File: config.mk
export PLATFORM = ihp-sg13g2
export DESIGN_NAME = dfh_scratch_walker
export DESIGN_NICKNAME = d
export VERILOG_FILES = /design/src/rtl/dfh_scratch_walker.sv
export SDC_FILE = /design/constraint.sdc
export NUM_CORES = 1
export LEC_CHECK = 0
export BUFFER_PORTS_ARGS = -buffer_cell sg13g2_buf_2
export CORE_MARGIN = 20
export CORE_UTILIZATION = 52
export CTS_BUF_LIST = sg13g2_buf_16
export DETAILED_ROUTE_END_ITERATION = 6
export PLACE_DENSITY = 0.75
export SLEW_MARGIN = 10
export SYNTH_ARGS = -nofsm -noshare
export SYNTH_HDL_FRONTEND = slang
export SYNTH_SLANG_ARGS = --single-unit
File: constraint.sdc
create_clock -name clk -period 2.9 [get_ports clk]
set_input_delay 0.145 -clock clk [delete_from_list [all_inputs] [get_ports clk]]
set_output_delay 0.145 -clock clk [all_outputs]
set_load 0.01 [all_outputs]
File: src/rtl/dfh_scratch_walker.sv
// Walks a DFH chain over a single-outstanding CSR master and runs a scratch write/readback
// on every feature whose GUID is in GUID_TABLE. Define DFH_WALK_TIMEOUT_EN for the response watchdog.
module dfh_scratch_walker #(
  parameter int unsigned ADDR_W       = 20,
  parameter int unsigned NUM_GUIDS    = 8,
  parameter logic [NUM_GUIDS*128-1:0] GUID_TABLE    = '0,
  parameter logic [NUM_GUIDS*16-1:0]  SCRATCH_TABLE = '0,
  parameter int unsigned MAX_FEATURES = 32,
  parameter logic [63:0] PATTERN      = 64'h5A5A_0000_A5A5_0000,
  parameter int unsigned TIMEOUT_CYC  = 1024
) (
  input  logic              clk,
  input  logic              rst_n,
  input  logic              start,
  input  logic [ADDR_W-1:0] base_addr,
  output logic              busy,
  output logic              done,
  output logic              pass,
  output logic [2:0]        err_code,
  output logic [ADDR_W-1:0] err_addr,
  output logic [5:0]        match_cnt,
  output logic [5:0]        feat_cnt,
  output logic              csr_req_valid,
  input  logic              csr_req_ready,
  output logic              csr_req_write,
  output logic [ADDR_W-1:0] csr_req_addr,
  output logic [63:0]       csr_req_wdata,
  input  logic              csr_rsp_valid,
  input  logic [63:0]       csr_rsp_data
);

  localparam int unsigned OFF_W = 24;
  localparam int unsigned SUM_W = ((ADDR_W > OFF_W) ? ADDR_W : OFF_W) + 1;

  typedef enum logic [3:0] {
    IDLE, RD_DFH, RD_GL, RD_GH, LOOKUP, WR_SCR, RD_SCR, CHECK, NEXT, FIN
  } state_t;

  state_t              state_q, state_d;
  logic [ADDR_W-1:0]   cur_q, cur_d, scr_addr_q, scr_addr_d;
  logic [OFF_W-1:0]    next_off_q, next_off_d;
  logic                eol_q, eol_d, rd_pend_q, rd_pend_d;
  logic [63:0]         guid_l_q, guid_l_d, guid_h_q, guid_h_d, rdback_q, rdback_d;
  logic                busy_d, done_d, pass_d;
  logic [2:0]          err_code_d;
  logic [ADDR_W-1:0]   err_addr_d, req_addr_d, req_addr_c;
  logic [5:0]          match_cnt_d, feat_cnt_d;
  logic                req_valid_d, req_write_d;
  logic [63:0]         req_wdata_d;
  logic                fin_c, hit_c, ovf_c;
  logic [15:0]         scr_off_c;
  logic [SUM_W-1:0]    sum_c;

`ifdef DFH_WALK_TIMEOUT_EN
  logic [15:0]         tmo_q, tmo_d;
`else
  logic                tmo_unused;
  assign tmo_unused = ^TIMEOUT_CYC;
`endif

  // GUID table search; iterating downward leaves the lowest matching index
  always_comb begin
    hit_c     = 1'b0;
    scr_off_c = '0;
    for (int i = int'(NUM_GUIDS) - 1; i >= 0; i--) begin
      if ({guid_h_q, guid_l_q} == GUID_TABLE[128*i +: 128]) begin
        hit_c     = 1'b1;
        scr_off_c = SCRATCH_TABLE[16*i +: 16];
      end
    end
  end

  assign sum_c = SUM_W'(cur_q) + SUM_W'(next_off_q);
  assign ovf_c = |sum_c[SUM_W-1:ADDR_W];

  always_comb begin
    case (state_q)
      RD_DFH:  req_addr_c = cur_q;
      RD_GL:   req_addr_c = cur_q + ADDR_W'(8);
      RD_GH:   req_addr_c = cur_q + ADDR_W'(16);
      default: req_addr_c = scr_addr_q;
    endcase
  end

  // Next-state and next register values
  always_comb begin
    state_d     = state_q;
    cur_d       = cur_q;
    scr_addr_d  = scr_addr_q;
    next_off_d  = next_off_q;
    eol_d       = eol_q;
    rd_pend_d   = rd_pend_q;
    guid_l_d    = guid_l_q;
    guid_h_d    = guid_h_q;
    rdback_d    = rdback_q;
    busy_d      = busy;
    done_d      = 1'b0;
    pass_d      = pass;
    err_code_d  = err_code;
    err_addr_d  = err_addr;
    match_cnt_d = match_cnt;
    feat_cnt_d  = feat_cnt;
    req_valid_d = csr_req_valid;
    req_write_d = csr_req_write;
    req_addr_d  = csr_req_addr;
    req_wdata_d = csr_req_wdata;
    fin_c       = 1'b0;
`ifdef DFH_WALK_TIMEOUT_EN
    tmo_d       = tmo_q;
`endif

    case (state_q)
      IDLE: begin
        if (start) begin
          cur_d       = base_addr;
          match_cnt_d = '0;
          feat_cnt_d  = '0;
          err_code_d  = '0;
          err_addr_d  = '0;
          pass_d      = 1'b0;
          busy_d      = 1'b1;
          state_d     = RD_DFH;
        end
      end
      RD_DFH, RD_GL, RD_GH, WR_SCR, RD_SCR: begin
        if (!csr_req_valid && !rd_pend_q) begin
          req_valid_d = 1'b1;
          req_write_d = (state_q == WR_SCR);
          req_addr_d  = {req_addr_c[ADDR_W-1:3], 3'b000};
          if (state_q == WR_SCR) req_wdata_d = PATTERN ^ {58'b0, feat_cnt};
        end else if (csr_req_valid && csr_req_ready) begin
          req_valid_d = 1'b0;
          if (state_q == WR_SCR) state_d = RD_SCR;
          else rd_pend_d = 1'b1;
        end else if (rd_pend_q && csr_rsp_valid) begin
          rd_pend_d = 1'b0;
          case (state_q)
            RD_DFH: begin
              next_off_d = csr_rsp_data[39:16];
              eol_d      = csr_rsp_data[40];
              feat_cnt_d = (feat_cnt == 6'd63) ? feat_cnt : feat_cnt + 6'd1;
              state_d    = RD_GL;
            end
            RD_GL:   begin guid_l_d = csr_rsp_data; state_d = RD_GH;  end
            RD_GH:   begin guid_h_d = csr_rsp_data; state_d = LOOKUP; end
            default: begin rdback_d = csr_rsp_data; state_d = CHECK;  end
          endcase
        end
      end
      LOOKUP: begin
        if (hit_c) begin
          scr_addr_d = cur_q + ADDR_W'(scr_off_c);
          state_d    = WR_SCR;
        end else begin
          state_d = NEXT;
        end
      end
      CHECK: begin
        if (rdback_q == csr_req_wdata) begin
          match_cnt_d = (match_cnt == 6'd63) ? match_cnt : match_cnt + 6'd1;
          state_d     = NEXT;
        end else begin
          err_code_d = 3'd1;
          err_addr_d = scr_addr_q;
          fin_c      = 1'b1;
        end
      end
      NEXT: begin
        if (eol_q || (next_off_q == '0)) begin
          fin_c = 1'b1;
        end else if (ovf_c) begin
          err_code_d = 3'd3;
          err_addr_d = cur_q;
          fin_c      = 1'b1;
        end else if (32'(feat_cnt) == MAX_FEATURES) begin
          err_code_d = 3'd2;
          err_addr_d = cur_q;
          fin_c      = 1'b1;
        end else begin
          cur_d   = sum_c[ADDR_W-1:0];
          state_d = RD_DFH;
        end
      end
      FIN:     state_d = IDLE;
      default: state_d = IDLE;
    endcase

`ifdef DFH_WALK_TIMEOUT_EN
    // Watchdog counts every cycle a request waits for accept or a read waits for data
    if ((csr_req_valid && csr_req_ready) || (rd_pend_q && csr_rsp_valid)) begin
      tmo_d = '0;
    end else if (csr_req_valid || rd_pend_q) begin
      tmo_d = tmo_q + 16'd1;
      if (tmo_d == 16'(TIMEOUT_CYC)) begin
        tmo_d       = '0;
        err_code_d  = 3'd4;
        err_addr_d  = csr_req_addr;
        req_valid_d = 1'b0;
        rd_pend_d   = 1'b0;
        fin_c       = 1'b1;
      end
    end
`endif

    // Status and done are registered on the same edge that leaves the deciding state
    if (fin_c) begin
      state_d = FIN;
      busy_d  = 1'b0;
      done_d  = 1'b1;
      pass_d  = (err_code_d == 3'd0);
    end
  end

  always_ff @(posedge clk or negedge rst_n) begin
    if (!rst_n) begin
      state_q       <= IDLE;
      cur_q         <= '0;
      scr_addr_q    <= '0;
      next_off_q    <= '0;
      eol_q         <= 1'b0;
      rd_pend_q     <= 1'b0;
      guid_l_q      <= '0;
      guid_h_q      <= '0;
      rdback_q      <= '0;
      busy          <= 1'b0;
      done          <= 1'b0;
      pass          <= 1'b0;
      err_code      <= '0;
      err_addr      <= '0;
      match_cnt     <= '0;
      feat_cnt      <= '0;
      csr_req_valid <= 1'b0;
      csr_req_write <= 1'b0;
      csr_req_addr  <= '0;
      csr_req_wdata <= '0;
`ifdef DFH_WALK_TIMEOUT_EN
      tmo_q         <= '0;
`endif
    end else begin
      state_q       <= state_d;
      cur_q         <= cur_d;
      scr_addr_q    <= scr_addr_d;
      next_off_q    <= next_off_d;
      eol_q         <= eol_d;
      rd_pend_q     <= rd_pend_d;
      guid_l_q      <= guid_l_d;
      guid_h_q      <= guid_h_d;
      rdback_q      <= rdback_d;
      busy          <= busy_d;
      done          <= done_d;
      pass          <= pass_d;
      err_code      <= err_code_d;
      err_addr      <= err_addr_d;
      match_cnt     <= match_cnt_d;
      feat_cnt      <= feat_cnt_d;
      csr_req_valid <= req_valid_d;
      csr_req_write <= req_write_d;
      csr_req_addr  <= req_addr_d;
      csr_req_wdata <= req_wdata_d;
`ifdef DFH_WALK_TIMEOUT_EN
      tmo_q         <= tmo_d;
`endif
    end
  end

endmodule
File: ihp-sg13g2_excerpts/config.mk
# From ihp-sg13g2/config.mk (excerpt)
# A value set with ?= is a default, which the design's own settings replace.
export DONT_USE_CELLS += \
sg13g2_lgcp_1 \
sg13g2_sighold \
sg13g2_slgcp_1 \
sg13g2_dfrbp_2
export IO_PLACER_V ?= Metal2
export IO_PLACER_H ?= Metal3
export CORE_MARGIN ?= 17.5
export PLACE_DENSITY ?= 0.65
export MIN_ROUTING_LAYER    ?= Metal2
export MAX_ROUTING_LAYER    ?= Metal5
File: ihp-sg13g2_excerpts/tech.lef
# From ihp-sg13g2/lef/sg13g2_tech.lef (excerpt)
LAYER Metal1
  TYPE ROUTING ;
  DIRECTION HORIZONTAL ;
  PITCH 0.42 ;
  WIDTH 0.16 ;
END Metal1
LAYER Metal2
  TYPE ROUTING ;
  DIRECTION VERTICAL ;
  PITCH 0.48 ;
  WIDTH 0.20 ;
END Metal2
LAYER Metal3
  TYPE ROUTING ;
  DIRECTION HORIZONTAL ;
  PITCH 0.42 ;
  WIDTH 0.20 ;
END Metal3
LAYER Metal4
  TYPE ROUTING ;
  DIRECTION VERTICAL ;
  PITCH 0.48 ;
  WIDTH 0.20 ;
END Metal4
LAYER Metal5
  TYPE ROUTING ;
  DIRECTION HORIZONTAL ;
  PITCH 0.42 ;
  WIDTH 0.20 ;
END Metal5
# From ihp-sg13g2/lef/sg13g2_stdcell.lef (excerpt)
SITE CoreSite
  CLASS CORE ;
  SIZE 0.48 BY 3.78 ;
END CoreSite
File: ihp-sg13g2_excerpts/setRC.tcl
# From ihp-sg13g2/setRC.tcl (excerpt)
# kohm/um and pF/um, for estimates until the routed wires are extracted.
set_layer_rc -layer Metal2 -resistance 2.53519E-03 -capacitance 1.69121E-04
set_layer_rc -layer Metal3 -resistance 1.54329E-03 -capacitance 1.82832E-04
set_layer_rc -layer Metal4 -resistance 6.31424E-04 -capacitance 1.66454E-04
set_layer_rc -layer Metal5 -resistance 6.84051E-04 -capacitance 8.57431E-05
set_wire_rc -signal -resistance 2.07259E-03 -capacitance 1.73072E-04
set_wire_rc -clock -resistance 2.48603E-03 -capacitance 1.44812E-04
File: ihp-sg13g2_excerpts/cells.lib
/* An excerpt, not the whole library; the values are those that the flow read. Cells: for some kinds
   of gate, the type with the most instances after synthesis of the first run. Some cells of the
   worst setup path after layout of the first run are included. Some of that path's arcs have their
   delay table, with only the index points near the path's slews and loads. Everything else is left
   out. */
/* ihp-sg13g2/lib/sg13g2_stdcell_typ_1p20V_25C.lib */
library (sg13g2_stdcell_typ_1p20V_25C) {
  delay_model : table_lookup;
  capacitive_load_unit (1,pf);
  leakage_power_unit : "1pW";
  time_unit : "1ns";
  voltage_unit : "1V";
  nom_temperature : 25;
  nom_voltage : 1.2;
  operating_conditions (sg13g2_stdcell_typ_1p20V_25C) {
    process : 1;
    temperature : 25;
    voltage : 1.2;
  }
  lu_table_template (TIMING_DELAY_7x7ds1) {
    variable_1 : input_net_transition;
    variable_2 : total_output_net_capacitance;
  }
  cell (sg13g2_a21oi_1) {
    area : 9.072;
    pin (Y) {
      direction : "output";
      function : "!((A1*A2)+B1)";
      timing () {
        related_pin : "A1";
        timing_sense : negative_unate;
        timing_type : combinational;
        cell_rise (TIMING_DELAY_7x7ds1) {
          index_1 ("0.0966, 0.174");
          index_2 ("0.001, 0.0234, 0.039");
          values ( \
            "0.0726478, 0.211162, 0.301619", \
            "0.0867366, 0.238452, 0.33006" \
          );
        }
      }
    }
    pin (A1) {
      direction : "input";
      capacitance : 0.00301392;
    }
    pin (A2) {
      direction : "input";
      capacitance : 0.00304949;
    }
    pin (B1) {
      direction : "input";
      capacitance : 0.00287829;
    }
  }
  cell (sg13g2_and2_2) {
    area : 10.8864;
    pin (X) {
      direction : "output";
      function : "(A*B)";
      timing () {
        related_pin : "A";
        timing_sense : positive_unate;
        timing_type : combinational;
        cell_fall (TIMING_DELAY_7x7ds1) {
          index_1 ("0.174, 0.3294");
          index_2 ("0.001, 0.0468");
          values ( \
            "0.134047, 0.201221", \
            "0.172151, 0.244054" \
          );
        }
      }
    }
    pin (A) {
      direction : "input";
      capacitance : 0.00253864;
    }
    pin (B) {
      direction : "input";
      capacitance : 0.00255322;
    }
  }
  cell (sg13g2_buf_1) {
    area : 7.2576;
    cell_leakage_power : 110.317;
    pin (X) {
      direction : "output";
      function : "A";
      timing () {
        related_pin : "A";
        timing_sense : positive_unate;
        timing_type : combinational;
        cell_fall (TIMING_DELAY_7x7ds1) {
          index_1 ("0.0186, 0.0966");
          index_2 ("0.039, 0.0648");
          values ( \
            "0.142774, 0.200168", \
            "0.177085, 0.234525" \
          );
        }
      }
    }
    pin (A) {
      direction : "input";
      capacitance : 0.00226339;
    }
  }
  cell (sg13g2_dfrbpq_1) {
    area : 48.9888;
    cell_leakage_power : 510.516;
    pin (Q) {
      direction : "output";
      function : "IQ";
      timing () {
        related_pin : "CLK";
        timing_sense : non_unate;
        timing_type : rising_edge;
        cell_fall (TIMING_DELAY_7x7ds1) {
          index_1 ("0.0186, 0.0966");
          index_2 ("0.001, 0.0234, 0.039");
          values ( \
            "0.154285, 0.209118, 0.243731", \
            "0.191894, 0.246853, 0.281603" \
          );
        }
      }
    }
    pin (CLK) {
      direction : "input";
      capacitance : 0.00276968;
    }
    pin (D) {
      direction : "input";
      capacitance : 0.00141962;
    }
    pin (RESET_B) {
      direction : "input";
      capacitance : 0.00508666;
    }
    ff (IQ,IQN) {
      clear : "RESET_B'";
      clocked_on : "CLK";
      next_state : "D";
    }
  }
  cell (sg13g2_mux2_1) {
    area : 18.144;
    cell_leakage_power : 246.339;
    pin (X) {
      direction : "output";
      function : "(!S*A0)+(S*A1)";
    }
    pin (A0) {
      direction : "input";
      capacitance : 0.00278055;
    }
    pin (A1) {
      direction : "input";
      capacitance : 0.00288461;
    }
    pin (S) {
      direction : "input";
      capacitance : 0.00505031;
    }
  }
  cell (sg13g2_nand2_1) {
    area : 7.2576;
    pin (Y) {
      direction : "output";
      function : "!(A*B)";
      timing () {
        related_pin : "B";
        timing_sense : negative_unate;
        timing_type : combinational;
        cell_rise (TIMING_DELAY_7x7ds1) {
          index_1 ("0.174, 0.3294, 0.6408");
          index_2 ("0.001, 0.0234");
          values ( \
            "0.0659379, 0.1681", \
            "0.0840519, 0.222351", \
            "0.106256, 0.301444" \
          );
        }
      }
    }
    pin (A) {
      direction : "input";
      capacitance : 0.00288593;
    }
    pin (B) {
      direction : "input";
      capacitance : 0.00297812;
    }
  }
  cell (sg13g2_nor4_1) {
    area : 10.8864;
    pin (Y) {
      direction : "output";
      function : "!(A+B+C+D)";
      timing () {
        related_pin : "B";
        timing_sense : negative_unate;
        timing_type : combinational;
        cell_rise (TIMING_DELAY_7x7ds1) {
          index_1 ("0.0186, 0.0966, 0.174");
          index_2 ("0.001, 0.0234");
          values ( \
            "0.110973, 0.377816", \
            "0.136035, 0.404107", \
            "0.152795, 0.425111" \
          );
        }
      }
    }
    pin (A) {
      direction : "input";
      capacitance : 0.00298675;
    }
    pin (B) {
      direction : "input";
      capacitance : 0.003003;
    }
    pin (C) {
      direction : "input";
      capacitance : 0.00297233;
    }
    pin (D) {
      direction : "input";
      capacitance : 0.00283259;
    }
  }
}
Cells and area after synthesis of the first run, for the excerpt's cell types --
Cells by type:
- dfrbpq_1 | number 326, area of all instances 15970.3 µm²
- mux2_1 | number 229, area of all instances 4155.0 µm²
- buf_1 | number 132, area of all instances 958.0 µm²
- nand2_1 | number 96, area of all instances 696.7 µm²
- a21oi_1 | number 80, area of all instances 725.8 µm²
- nor4_1 | number 61, area of all instances 664.1 µm²
- and2_2 | number 3, area of all instances 32.7 µm²
- types not in the excerpt (32) | number 530, area of all instances 5604.8 µm²
- all cells | number 1457, area of all instances 28807.3 µm²

Slew, load and delay along the final worst setup path of the first run --
Loads are pin plus wire capacitance. Wire resistance can move a delay away from a plain table lookup.
Launch: kind register -> register, clock arrival at the launching flip-flop 0.2658 ns
Arcs:
- dfrbpq_1 | arc CLK->Q, transitions rise->fall, wire delay to the input 0.0000 ns, input slew 0.0236 ns, output load 0.0114 pF, cell delay 0.1820 ns
- nor4_1 | arc B->Y, transitions fall->rise, wire delay to the input 0.0000 ns, input slew 0.0433 ns, output load 0.0176 pF, cell delay 0.3173 ns
- nand4_1 | arc D->Y, transitions rise->fall, wire delay to the input 0.0006 ns, input slew 0.3407 ns, output load 0.0110 pF, cell delay 0.2443 ns
- nor4_1 | arc B->Y, transitions fall->rise, wire delay to the input 0.0002 ns, input slew 0.1691 ns, output load 0.0114 pF, cell delay 0.2784 ns
- nand4_1 | arc D->Y, transitions rise->fall, wire delay to the input 0.0002 ns, input slew 0.2581 ns, output load 0.0272 pF, cell delay 0.3656 ns
- nand2_1 | arc B->Y, transitions fall->rise, wire delay to the input 0.0012 ns, input slew 0.3283 ns, output load 0.0224 pF, cell delay 0.2152 ns
- nand2_1 | arc A->Y, transitions rise->fall, wire delay to the input 0.0004 ns, input slew 0.1744 ns, output load 0.0384 pF, cell delay 0.2668 ns
- and2_2 | arc A->X, transitions fall->fall, wire delay to the input 0.0013 ns, input slew 0.2835 ns, output load 0.0252 pF, cell delay 0.1980 ns
- buf_1 | arc A->X, transitions fall->fall, wire delay to the input 0.0001 ns, input slew 0.0598 ns, output load 0.0397 pF, cell delay 0.1617 ns
- a21oi_1 | arc A1->Y, transitions fall->rise, wire delay to the input 0.0010 ns, input slew 0.1279 ns, output load 0.0067 pF, cell delay 0.1151 ns
End of the path: arrival 2.6153 ns, required time 3.0365 ns, path slack 0.4212 ns

==> results of run 1 <==
synthesized netlist by cell type (all sizes together):
cell    number  area share [%]
xnor2       18            0.91
and2        16            0.52
dfrbpq     326              55
nand4       29             1.1
and4         5            0.26
tielo        1           0.025
nor3        19            0.60
and3         7            0.31
nor2b        6            0.19
or4          1           0.050
xor2        10            0.50
nand3b       3            0.13
or3          3            0.13
nand3       38             1.2
or2         21            0.67
o21ai      123             3.9
a22oi       45             1.7
mux2       229              14
buf        176             6.2
nor2        46             1.2
nand2       97             2.5
a21o        24             1.1
nand2b       7            0.22
a21oi       85             2.8
nor4        62             2.4
inv         42            0.81
a221oi      18            0.91
worst max-delay path by stage:
| stage | start | to | cells after the start |
|---|---|---|---|
| after floorplan | cur_q[7] | csr_req_addr[19] | 11 |
| after global placement | rdback_q[44] | err_addr[6] | 9 |
| after detailed placement | rdback_q[11] | err_addr[9] | 9 |
| after CTS | rdback_q[11] | err_addr[9] | 9 |
| after global routing | rdback_q[11] | err_addr[6] | 9 |
| final | rdback_q[11] | err_addr[9] | 9 |
state kept, by name, indices dropped and copies added (netlist names), 7 cells and up:
signal and cells:
rdback_q 64, cur_q 20, csr_req_addr 17, csr_req_wdata 7, err_addr 20, guid_h_q 64, guid_l_q 64, scr_addr_q 20
next_off_q 24
kinds of logic (layout without fill, tap and decap cells):
kind of cell / after synthesis / in the layout / share of synthesized area, %
buf+inv: 218 / 431 / 7.02
xor+xnor: 28 / 28 / 1.41
mux: 229 / 229 / 14.4
compound gates: 295 / 295 / 10.3
simple gates: 360 / 360 / 11.4
other cells: 1 / 45 / 0.0252
flops: 326 / 326 / 55.4
report_power, final:
group	total, mW	switching [mW]	internal (mW)
logic	4.72	2.59	2.13
clock network	4.24	1.38	2.86
registers	9.81	0.953	8.85
total	18.8	4.92	13.8
layer usage:
metal | vias up | wire (um)
Metal1 | 5876 | -
Metal2 | 5692 | 31500
Metal4 | 4 | 2270
Metal3 | 386 | 27600
Metal5 | - | 10
through the flow:
stage | utilization (%) | cells
after global routing | 60.3 | 1714
after detailed placement | 55.5 | 1656
final | 60.3 | 1714
after floorplan | - | 1501
after global placement | 55.5 | 1656
after CTS | 60.3 | 1714
final cells by class:
cell class / count / area (um2)
fill: 2589 / 21500
sequential: 326 / 16000
timing repair buffer: 331 / 2750
clock buffer: 57 / 2590
inverter: 42 / 234
clock inverter: 1 / 7.26
multi-input combinational: 912 / 10800
tie: 45 / 327
worst min-delay path, delay by kind of cell:
kind            cells  cell delay, ns
buf+inv             1            0.09
simple gates        1            0.05
compound gates      1            0.04
==> impl_metrics.json, run 1 <==
{
  "dp.final_hpwl_um": 48300,
  "ys_ff_latch": 326,
  "worst_setup_path_start_kind": "register",
  "maxSlewHeadroom_pct": 70.8,
  "grt_max_degree": 9,
  "drt_first_pass_iters": 5,
  "r2r-end": "err_addr[9]",
  "status": "complete, no violations",
  "wirelength_um": 61300,
  "seq_area_frac_synth_pct": 55.4,
  "use_metal3_pct": 16.5,
  "grt_pass1_vias": 12200,
  "crit_chain": "nor4_1 -> nand4_1 -> nor4_1 -> nand4_1 -> nand2_1 -> nand2_1 -> and2_2 -> buf_1 -> a21oi_1",
  "cp.arrival_ns": 2.62,
  "syn_area_um2": 28800,
  "syn_inst": 1457,
  "grt.total_usage_pct": 10.3,
  "routed_via_density": 6.98,
  "p_leak_nw": 1600,
  "critical_path_required_ns": 3.04,
  "portBuffers": 167,
  "htree_num_levels": 3,
  "clock_latency_ns": 0.28,
  "path_max_fanout": 8,
  "period_share_pct": 85.5,
  "fin_skew_ns": 0.0130,
  "metal4_usage_pct": 0.135,
  "antenna_left": 0,
  "synth_cell_type_count": 39,
  "finalSetupTns_ns": 0,
  "core_um2": 54200,
  "hold_viol_final": 0,
  "pre_cts_slack_ns": 0.466,
  "rows": 61,
  "drive_above_1_share_pct": 14.8,
  "path_clk_slew_ns": 0.02,
  "num_tap_cells": 0,
  "r2r-start": "rdback_q[11]",
  "pwr_density_cell_nw_per_um2": 574,
  "place_congestion": 0.547,
  "critPathBufInv": 1,
  "numCtsBuffers": 50,
  "slowest_delay_ns": 0.37,
  "criticalPathCategory": "register to register",
  "layout_commonest_cell": "dfrbpq_1",
  "cp_slowest_cell": "nand4_1",
  "clockRootBuffer": "buf_16",
  "rsz0062_at_grt": "no",
  "reg2regPathDepth": 9,
  "vias": 12000,
  "r2r_slack_ns": 0.42,
  "antenna_found_initial": 0,
  "total_power_mw": 18.8,
  "worstHoldEndpoint": "next_off_q[18]",
  "grt_pass1_wl_um": 91900,
  "die_w_um": 275,
  "holdPathStages": 3,
  "cts_hold_buf": 0,
  "hold_path.class": "input port to register",
  "grt-ovfl-total": 0,
  "final.min_clock_period_ns": 2.48,
  "syn_area_per_cell_um2": 19.8,
  "fin_nets": 1797,
  "io_pins": 213,
  "cts_tree": "built",
  "stdcell_area_um2": 32700,
  "maxCapViolations": 0,
  "cts.sink_count": 326,
  "drv_fanout": 0,
  "antenna_cells": 0,
  "die_area_um2": 75800,
  "cts.path.max_buffers": 3,
  "die_y_um": 275,
  "hold_ws_ns": 0.0854,
  "fin_ws_ns": 0.421,
  "irDropWorstVdd_uv": 11000,
  "drt-initial-drc-count": 794,
  "yosys_warnings": 1,
  "drc": 0,
  "grtUsagemetal2_pct": 25.6,
  "crit_path_end_kind": "register",
  "mostFrequentLayoutCells": "dfrbpq_1 (326), mux2_1 (229), buf_2 (178), buf_1 (151), o21ai_1 (123)",
  "setup_violations": 0,
  "cts_setup_buffers": 0,
  "worstMarginPinSlew_ns": 0.731,
  "drv_slew": 0,
  "min_from": "csr_rsp_data[34]",
  "crit_family": "simple AND/OR/NAND/NOR gates",
  "post_dp_cell_area_um2": 30100,
  "initial_core_util_pct": 53.1,
  "post_drt_wl_per_cell_um": 35.8,
  "syn_to_final_growth_pct": 13.4,
  "post_cts_resized": 0,
  "max_freq_ghz": 0.403,
  "grt.busiest_layer": "Metal2"
}
Note: power is estimated with default switching activity, not from simulation.
==> inputs of run 2 (changes only) <==
CELL_PAD_IN_SITES_DETAIL_PLACEMENT = 0   (was default)
CELL_PAD_IN_SITES_GLOBAL_PLACEMENT = 1   (was default)
PLACE_DENSITY = default   (was 0.75)
PLACE_DENSITY_LB_ADDON = 0.1   (was default)
==> run 2 against run 1 <==
Sequential share of layout area shrank 0.068 points. Critical endpoint is now cur_q[9]. Clock skew shrank 0.0036 ns. Highest routed layer unchanged. Flip-flop and latch count is the same. Largest power group unchanged.
==> impl_metrics.json, run 2 (synthesis gave the netlist of run 1 again) <==
{
  "status": "complete, no violations",
  "clockRootBuffer": "buf_16",
  "clock_latency_ns": 0.27,
  "pwr_density_cell_nw_per_um2": 570,
  "syn_to_final_growth_pct": 13.6,
  "cts.sink_count": 326,
  "initial_core_util_pct": 53.1,
  "crit_path_end_kind": "register",
  "cp.arrival_ns": 2.40,
  "crit_chain": "buf_1 -> or2_2 -> a221oi_1 -> o21ai_1 -> nor3_1 -> o21ai_1 -> a21o_1 -> a21oi_2 -> or2_1 -> buf_1 -> buf_1 -> o21ai_1 -> a22oi_1",
  "total_power_mw": 18.7,
  "grt_pass1_vias": 12100,
  "criticalPathCategory": "register to register",
  "hold_path.class": "input port to register",
  "layout_commonest_cell": "dfrbpq_1",
  "hold_viol_final": 0,
  "cp_slowest_cell": "a221oi_1",
  "numCtsBuffers": 50,
  "path_clk_slew_ns": 0.02,
  "drc": 0,
  "drt-initial-drc-count": 585,
  "fin_nets": 1805,
  "grt_max_degree": 9,
  "wirelength_um": 62100,
  "num_tap_cells": 0,
  "portBuffers": 167,
  "die_y_um": 275,
  "rows": 61,
  "rsz0062_at_grt": "no",
  "cts_setup_buffers": 0,
  "cts_tree": "built",
  "grt_pass1_wl_um": 92200,
  "mostFrequentLayoutCells": "dfrbpq_1 (326), mux2_1 (229), buf_2 (176), buf_1 (161), o21ai_1 (123)",
  "drt_first_pass_iters": 5,
  "cts_hold_buf": 0,
  "drive_above_1_share_pct": 14.6,
  "maxSlewHeadroom_pct": 78.1,
  "die_w_um": 275,
  "place_congestion": 0.510,
  "critical_path_required_ns": 3.04,
  "vias": 11700,
  "maxCapViolations": 0,
  "post_drt_wl_per_cell_um": 36.1,
  "max_freq_ghz": 0.441,
  "worst_setup_path_start_kind": "register",
  "worstMarginPinSlew_ns": 0.549,
  "io_pins": 213,
  "period_share_pct": 78.1,
  "post_cts_resized": 0,
  "path_max_fanout": 8,
  "antenna_left": 0,
  "finalSetupTns_ns": 0,
  "cts.path.max_buffers": 3,
  "core_um2": 54200,
  "drv_slew": 0,
  "grt-ovfl-total": 0,
  "slowest_delay_ns": 0.23,
  "routed_via_density": 6.81,
  "drv_fanout": 0,
  "p_leak_nw": 1570,
  "fin_skew_ns": 0.00939,
  "crit_family": "compound AO/OA/AOI/OAI gates",
  "htree_num_levels": 3,
  "antenna_found_initial": 0,
  "setup_violations": 0,
  "grt.total_usage_pct": 10.5,
  "irDropWorstVdd_uv": 7570,
  "final.min_clock_period_ns": 2.27,
  "critPathBufInv": 3,
  "die_area_um2": 75800,
  "antenna_cells": 0,
  "dp.final_hpwl_um": 49700,
  "reg.largest.list": "guid_h_q: 64 flops, guid_l_q: 64 flops, rdback_q: 64 flops"
}
-- run 2: cell types whose count changed in the layout (fill, tap and decap cells not counted), sizes merged --
cell,previous run,this run
buf,388,396
-- run 2: where the power goes --
| part | internal, mW | switching, mW |
|---|---|---|
| Clock | 2.86 | 1.37 |
| Combinational | 2.15 | 2.51 |
| Sequential | 8.85 | 0.938 |
-- run 2: worst reg2reg max path, stage delays in order (launching register included) --
cell and delay (ns):
dfrbpq_1 0.21, buf_1 0.13, or2_2 0.16, a221oi_1 0.23, o21ai_1 0.14, nor3_1 0.11, o21ai_1 0.14, a21o_1 0.19
a21oi_2 0.11, or2_1 0.17, buf_1 0.20, buf_1 0.20, o21ai_1 0.08, a22oi_1 0.09
-- run 2: stage by stage --
step,worst slack (ns),area [um2],utilization (%),instances,hold slack [ns]
after global routing,0.399,32700,60.3,1722,0.0474
final,0.634,32700,60.3,1722,0.0935
after floorplan,1.19,29100,-,1501,0.241
after detailed placement,0.612,30100,55.6,1664,0.276
after CTS,0.657,32700,60.3,1722,0.0503
after global placement,0.649,30100,55.6,1664,0.270
-- run 2: layout make-up --
cell class,instances,area (um2)
Sequential cell,326,16000
Clock buffer,57,2590
Tie cell,45,327
Multi-Input combinational cell,912,10800
Inverter,42,234
Fill cell,2702,21500
Timing Repair Buffer,339,2790
Clock inverter,1,7.26
-- run 2: layer usage --
metal	vias up	GRT usage (%)	routed length (um)
Metal1	5890	-	-
Metal4	6	0.530	2210
Metal2	5567	26.6	33500
Metal3	259	16.0	26300
Metal5	-	0	45
-- run 2: worst paths after layout --
kind                            cells after the start              from  slack, ns              to
worst max-delay path                               13          cur_q[7]       0.63        cur_q[9]
worst min-delay path                                3  csr_rsp_data[32]       0.09  next_off_q[16]
worst max register to register                     13          cur_q[7]       0.63        cur_q[9]
worst min register to register                      2      err_addr[18]       0.28    err_addr[18]
max in group asynchronous                           5             rst_n       1.77     err_addr[7]
min in group asynchronous                           1             rst_n       0.14    guid_l_q[46]
==> inputs of run 3 (changes only) <==
ABC_AREA = 1   (was default)
CORE_UTILIZATION = 41   (was 52)
clock period = 1.88 ns   (was 2.9 ns; I/O delays follow)
==> run 3 against run 2 <==
The flow now finishes with violations (setup timing). Clock-buffer cell count stayed put. Synthesized area shrank 3.3%. Via count rose by 15%. Wire length rose by 2.8%. Die area is 19% higher. Clock power grew 55%. Worst setup slack got worse by 0.99 ns. Sequential share of layout area decreased by 3.0 points.
==> impl_metrics.json, run 3 <==
{
  "maxSlewHeadroom_pct": 86.1,
  "antenna_left": 0,
  "crit_family": "simple AND/OR/NAND/NOR gates",
  "core_um2": 66900,
  "portBuffers": 167,
  "route.metal3.wl_um": 28200,
  "irDropWorstVdd_uv": 15900,
  "rsz0062_at_grt": "yes",
  "numCtsBuffers": 50,
  "post_drt_wl_per_cell_um": 28.2,
  "vias": 13400,
  "yosys_warnings": 1,
  "fillerInstances": 3888,
  "routed.top_layer": "Metal5",
  "grt_max_degree": 9,
  "pwr_density_cell_nw_per_um2": 846,
  "drv_slew": 0,
  "critPathLaunch": "cur_q[0]",
  "yosys.area.top_type_share_pct": 57.3,
  "cts.sink_count": 326,
  "grt.total_usage_pct": 9.14,
  "syn_to_final_growth_pct": 25.1,
  "die_area_um2": 90400,
  "slowest_delay_ns": 0.19,
  "cp_common_cell": "nand2_2",
  "holdPathStages": 3,
  "pre_cts_slack_ns": -0.381,
  "drt_first_pass_iters": 5,
  "synth_cell_type_count": 29,
  "drive_above_1_share_pct": 16.4,
  "rows": 68,
  "place_congestion": 0.497,
  "worstMarginPinSlew_ns": 0.349,
  "fin_skew_ns": 0.00994,
  "wirelength_um": 63900,
  "grt_pass1_vias": 13900,
  "clock_latency_ns": 0.28,
  "syn_area_um2": 27900,
  "grt-ovfl-total": 0,
  "fin_nets": 2344,
  "max_freq_ghz": 0.447,
  "hold_path.class": "input port to register",
  "io_pins": 213,
  "r2r-start": "cur_q[0]",
  "critPathBufInv": 3,
  "mostFrequentLayoutCells": "dfrbpq_1 (322), buf_1 (288), nand2_1 (285), o21ai_1 (219), buf_2 (215)",
  "die_y_um": 301,
  "ys_top_cells_by_count": "dfrbpq_1 (326), nand2_1 (299), o21ai_1 (219)",
  "path_depth": 25,
  "cts_tree": "built",
  "cp_slowest_cell": "dfrbpq_2",
  "worst_setup_path_start_kind": "register",
  "die_w_um": 301,
  "reg.largest.list": "guid_h_q: 64 flops, guid_l_q: 64 flops, rdback_q: 64 flops",
  "seqCellArea_um2": 16000,
  "final.min_clock_period_ns": 2.24,
  "wl_metal2_um": 34000,
  "drt-initial-drc-count": 651,
  "syn_inst": 1757,
  "min_from": "base_addr[8]",
  "period_share_pct": 119,
  "setup_violations": 48,
  "path_clk_slew_ns": 0.02,
  "yosysMostFrequentCell": "dfrbpq_1",
  "criticalPathCategory": "register to register",
  "htree_num_levels": 3,
  "ys_ff_latch": 326,
  "status": "finished, violations left",
  "antenna_cells": 0,
  "drv_fanout": 0,
  "p_leak_nw": 2200,
  "maxCapViolations": 0,
  "antenna_found_initial": 0,
  "wl_metal4_um": 1590,
  "path_max_fanout": 7,
  "violations": "setup timing",
  "drc": 0,
  "clockRootBuffer": "buf_16",
  "fin_ws_ns": -0.355,
  "cts.path.max_buffers": 3,
  "hold_viol_final": 0,
  "finalSetupTns_ns": -13.91,
  "multi_input_area_um2": 9730,
  "critical_path_required_ns": 2.03,
  "synth_area_leaders": "dfrbpq_1 (57%), nand2_1 (7.8%), o21ai_1 (7.1%), a21oi_1 (4.6%), nor2_1 (4.0%)",
  "crit_path_end_kind": "register",
  "syn_area_per_cell_um2": 15.9,
  "initial_core_util_pct": 41.7,
  "seq_area_frac_synth_pct": 57.3,
  "dp.final_hpwl_um": 51100,
  "reg2regPathDepth": 25,
  "layout_commonest_cell": "dfrbpq_1",
  "cp.arrival_ns": 2.38,
  "yosysTopAreaCell": "dfrbpq_1",
  "synth_ff_type": "dfrbpq_1",
  "num_tap_cells": 0,
  "grt_pass1_wl_um": 96500,
  "routed_via_density": 5.94
}
[run 3: cell count changes after synthesis, sizes merged, moves of 12 or more]
cell	delta
nor2	+107
inv	+150
o21ai	+96
a21oi	+57
xnor2	-12
mux2	-226
buf	-27
or2	-21
nand2	+216
a21o	-12
[run 3: layer usage]
layer | track usage [%] | vias up
Metal4 | 0.105 | 4
Metal5 | 0 | -
Metal1 | - | 7017
Metal2 | 22.6 | 6199
Metal3 | 14.7 | 214
[run 3: kinds of logic after synthesis]
logic type	after synthesis	share of synthesized area, %
flops	326	57.3
other cells	1	0.0261
xor+xnor	10	0.521
compound gates	434	15.0
simple gates	642	18.7
mux	3	0.195
buf+inv	341	8.27
[run 3: final timing paths]
| kind | end | slack (ns) |
|---|---|---|
| min | cur_q[8] | 0.04 |
| max in group asynchronous | guid_h_q[14] | 1.06 |
| min in group asynchronous | guid_h_q[34] | 0.24 |
| max reg2reg | err_addr[16] | -0.36 |
| min reg2reg | err_addr[4] | 0.28 |
| max | err_addr[16] | -0.36 |
[run 3: area by class of cell]
cell class / instances / area share [%]
clock inverters: 1 / 0.0208
clock buffers: 57 / 7.42
tie cells: 45 / 0.937
flip-flops and latches: 326 / 45.8
inverters: 192 / 3.04
multi-input cells: 1089 / 27.9
repair buffers: 551 / 14.8
[run 3: repair_timing]
action / CTS / global route
setup buffers: 52 / 10
endpoints found under the hold margin: 8 / 0
hold buffers: 8 / 0
pin swaps: 5 / 11
setup endpoints to repair: 48 / 60
resized for setup: 25 / 53
[run 3: worst register-to-register path, delay by kind of cell, from the launching register on]
| family | cells | stage delay [ns] |
|---|---|---|
| buf+inv | 3 | 0.32 |
| compound gates | 2 | 0.22 |
| flops | 1 | 0.19 |
| simple gates | 20 | 1.39 |
[run 3: where the power goes]
group          internal [mW]  total [mW]  switching [mW]
combinational           3.69        8.20            4.51
sequential              13.6        14.8            1.20
clock                   4.41        6.54            2.13
[run 3: through the flow]
stage          instance area, um2  utilization (%)  instances  power, mW  hold WS (ns)
6_report                    34900             52.1       2261       29.5        0.0380
5_1_grt                     34900             52.1       2261       31.1       0.00837
4_1_cts                     34400             51.4       2256       29.1       0.00181
3_5_place_dp                31200             46.6       2141       22.0         0.270
3_3_place_gp                31200             46.6       2140       21.9         0.271
2_1_floorplan               28200                -       1801       19.0         0.191
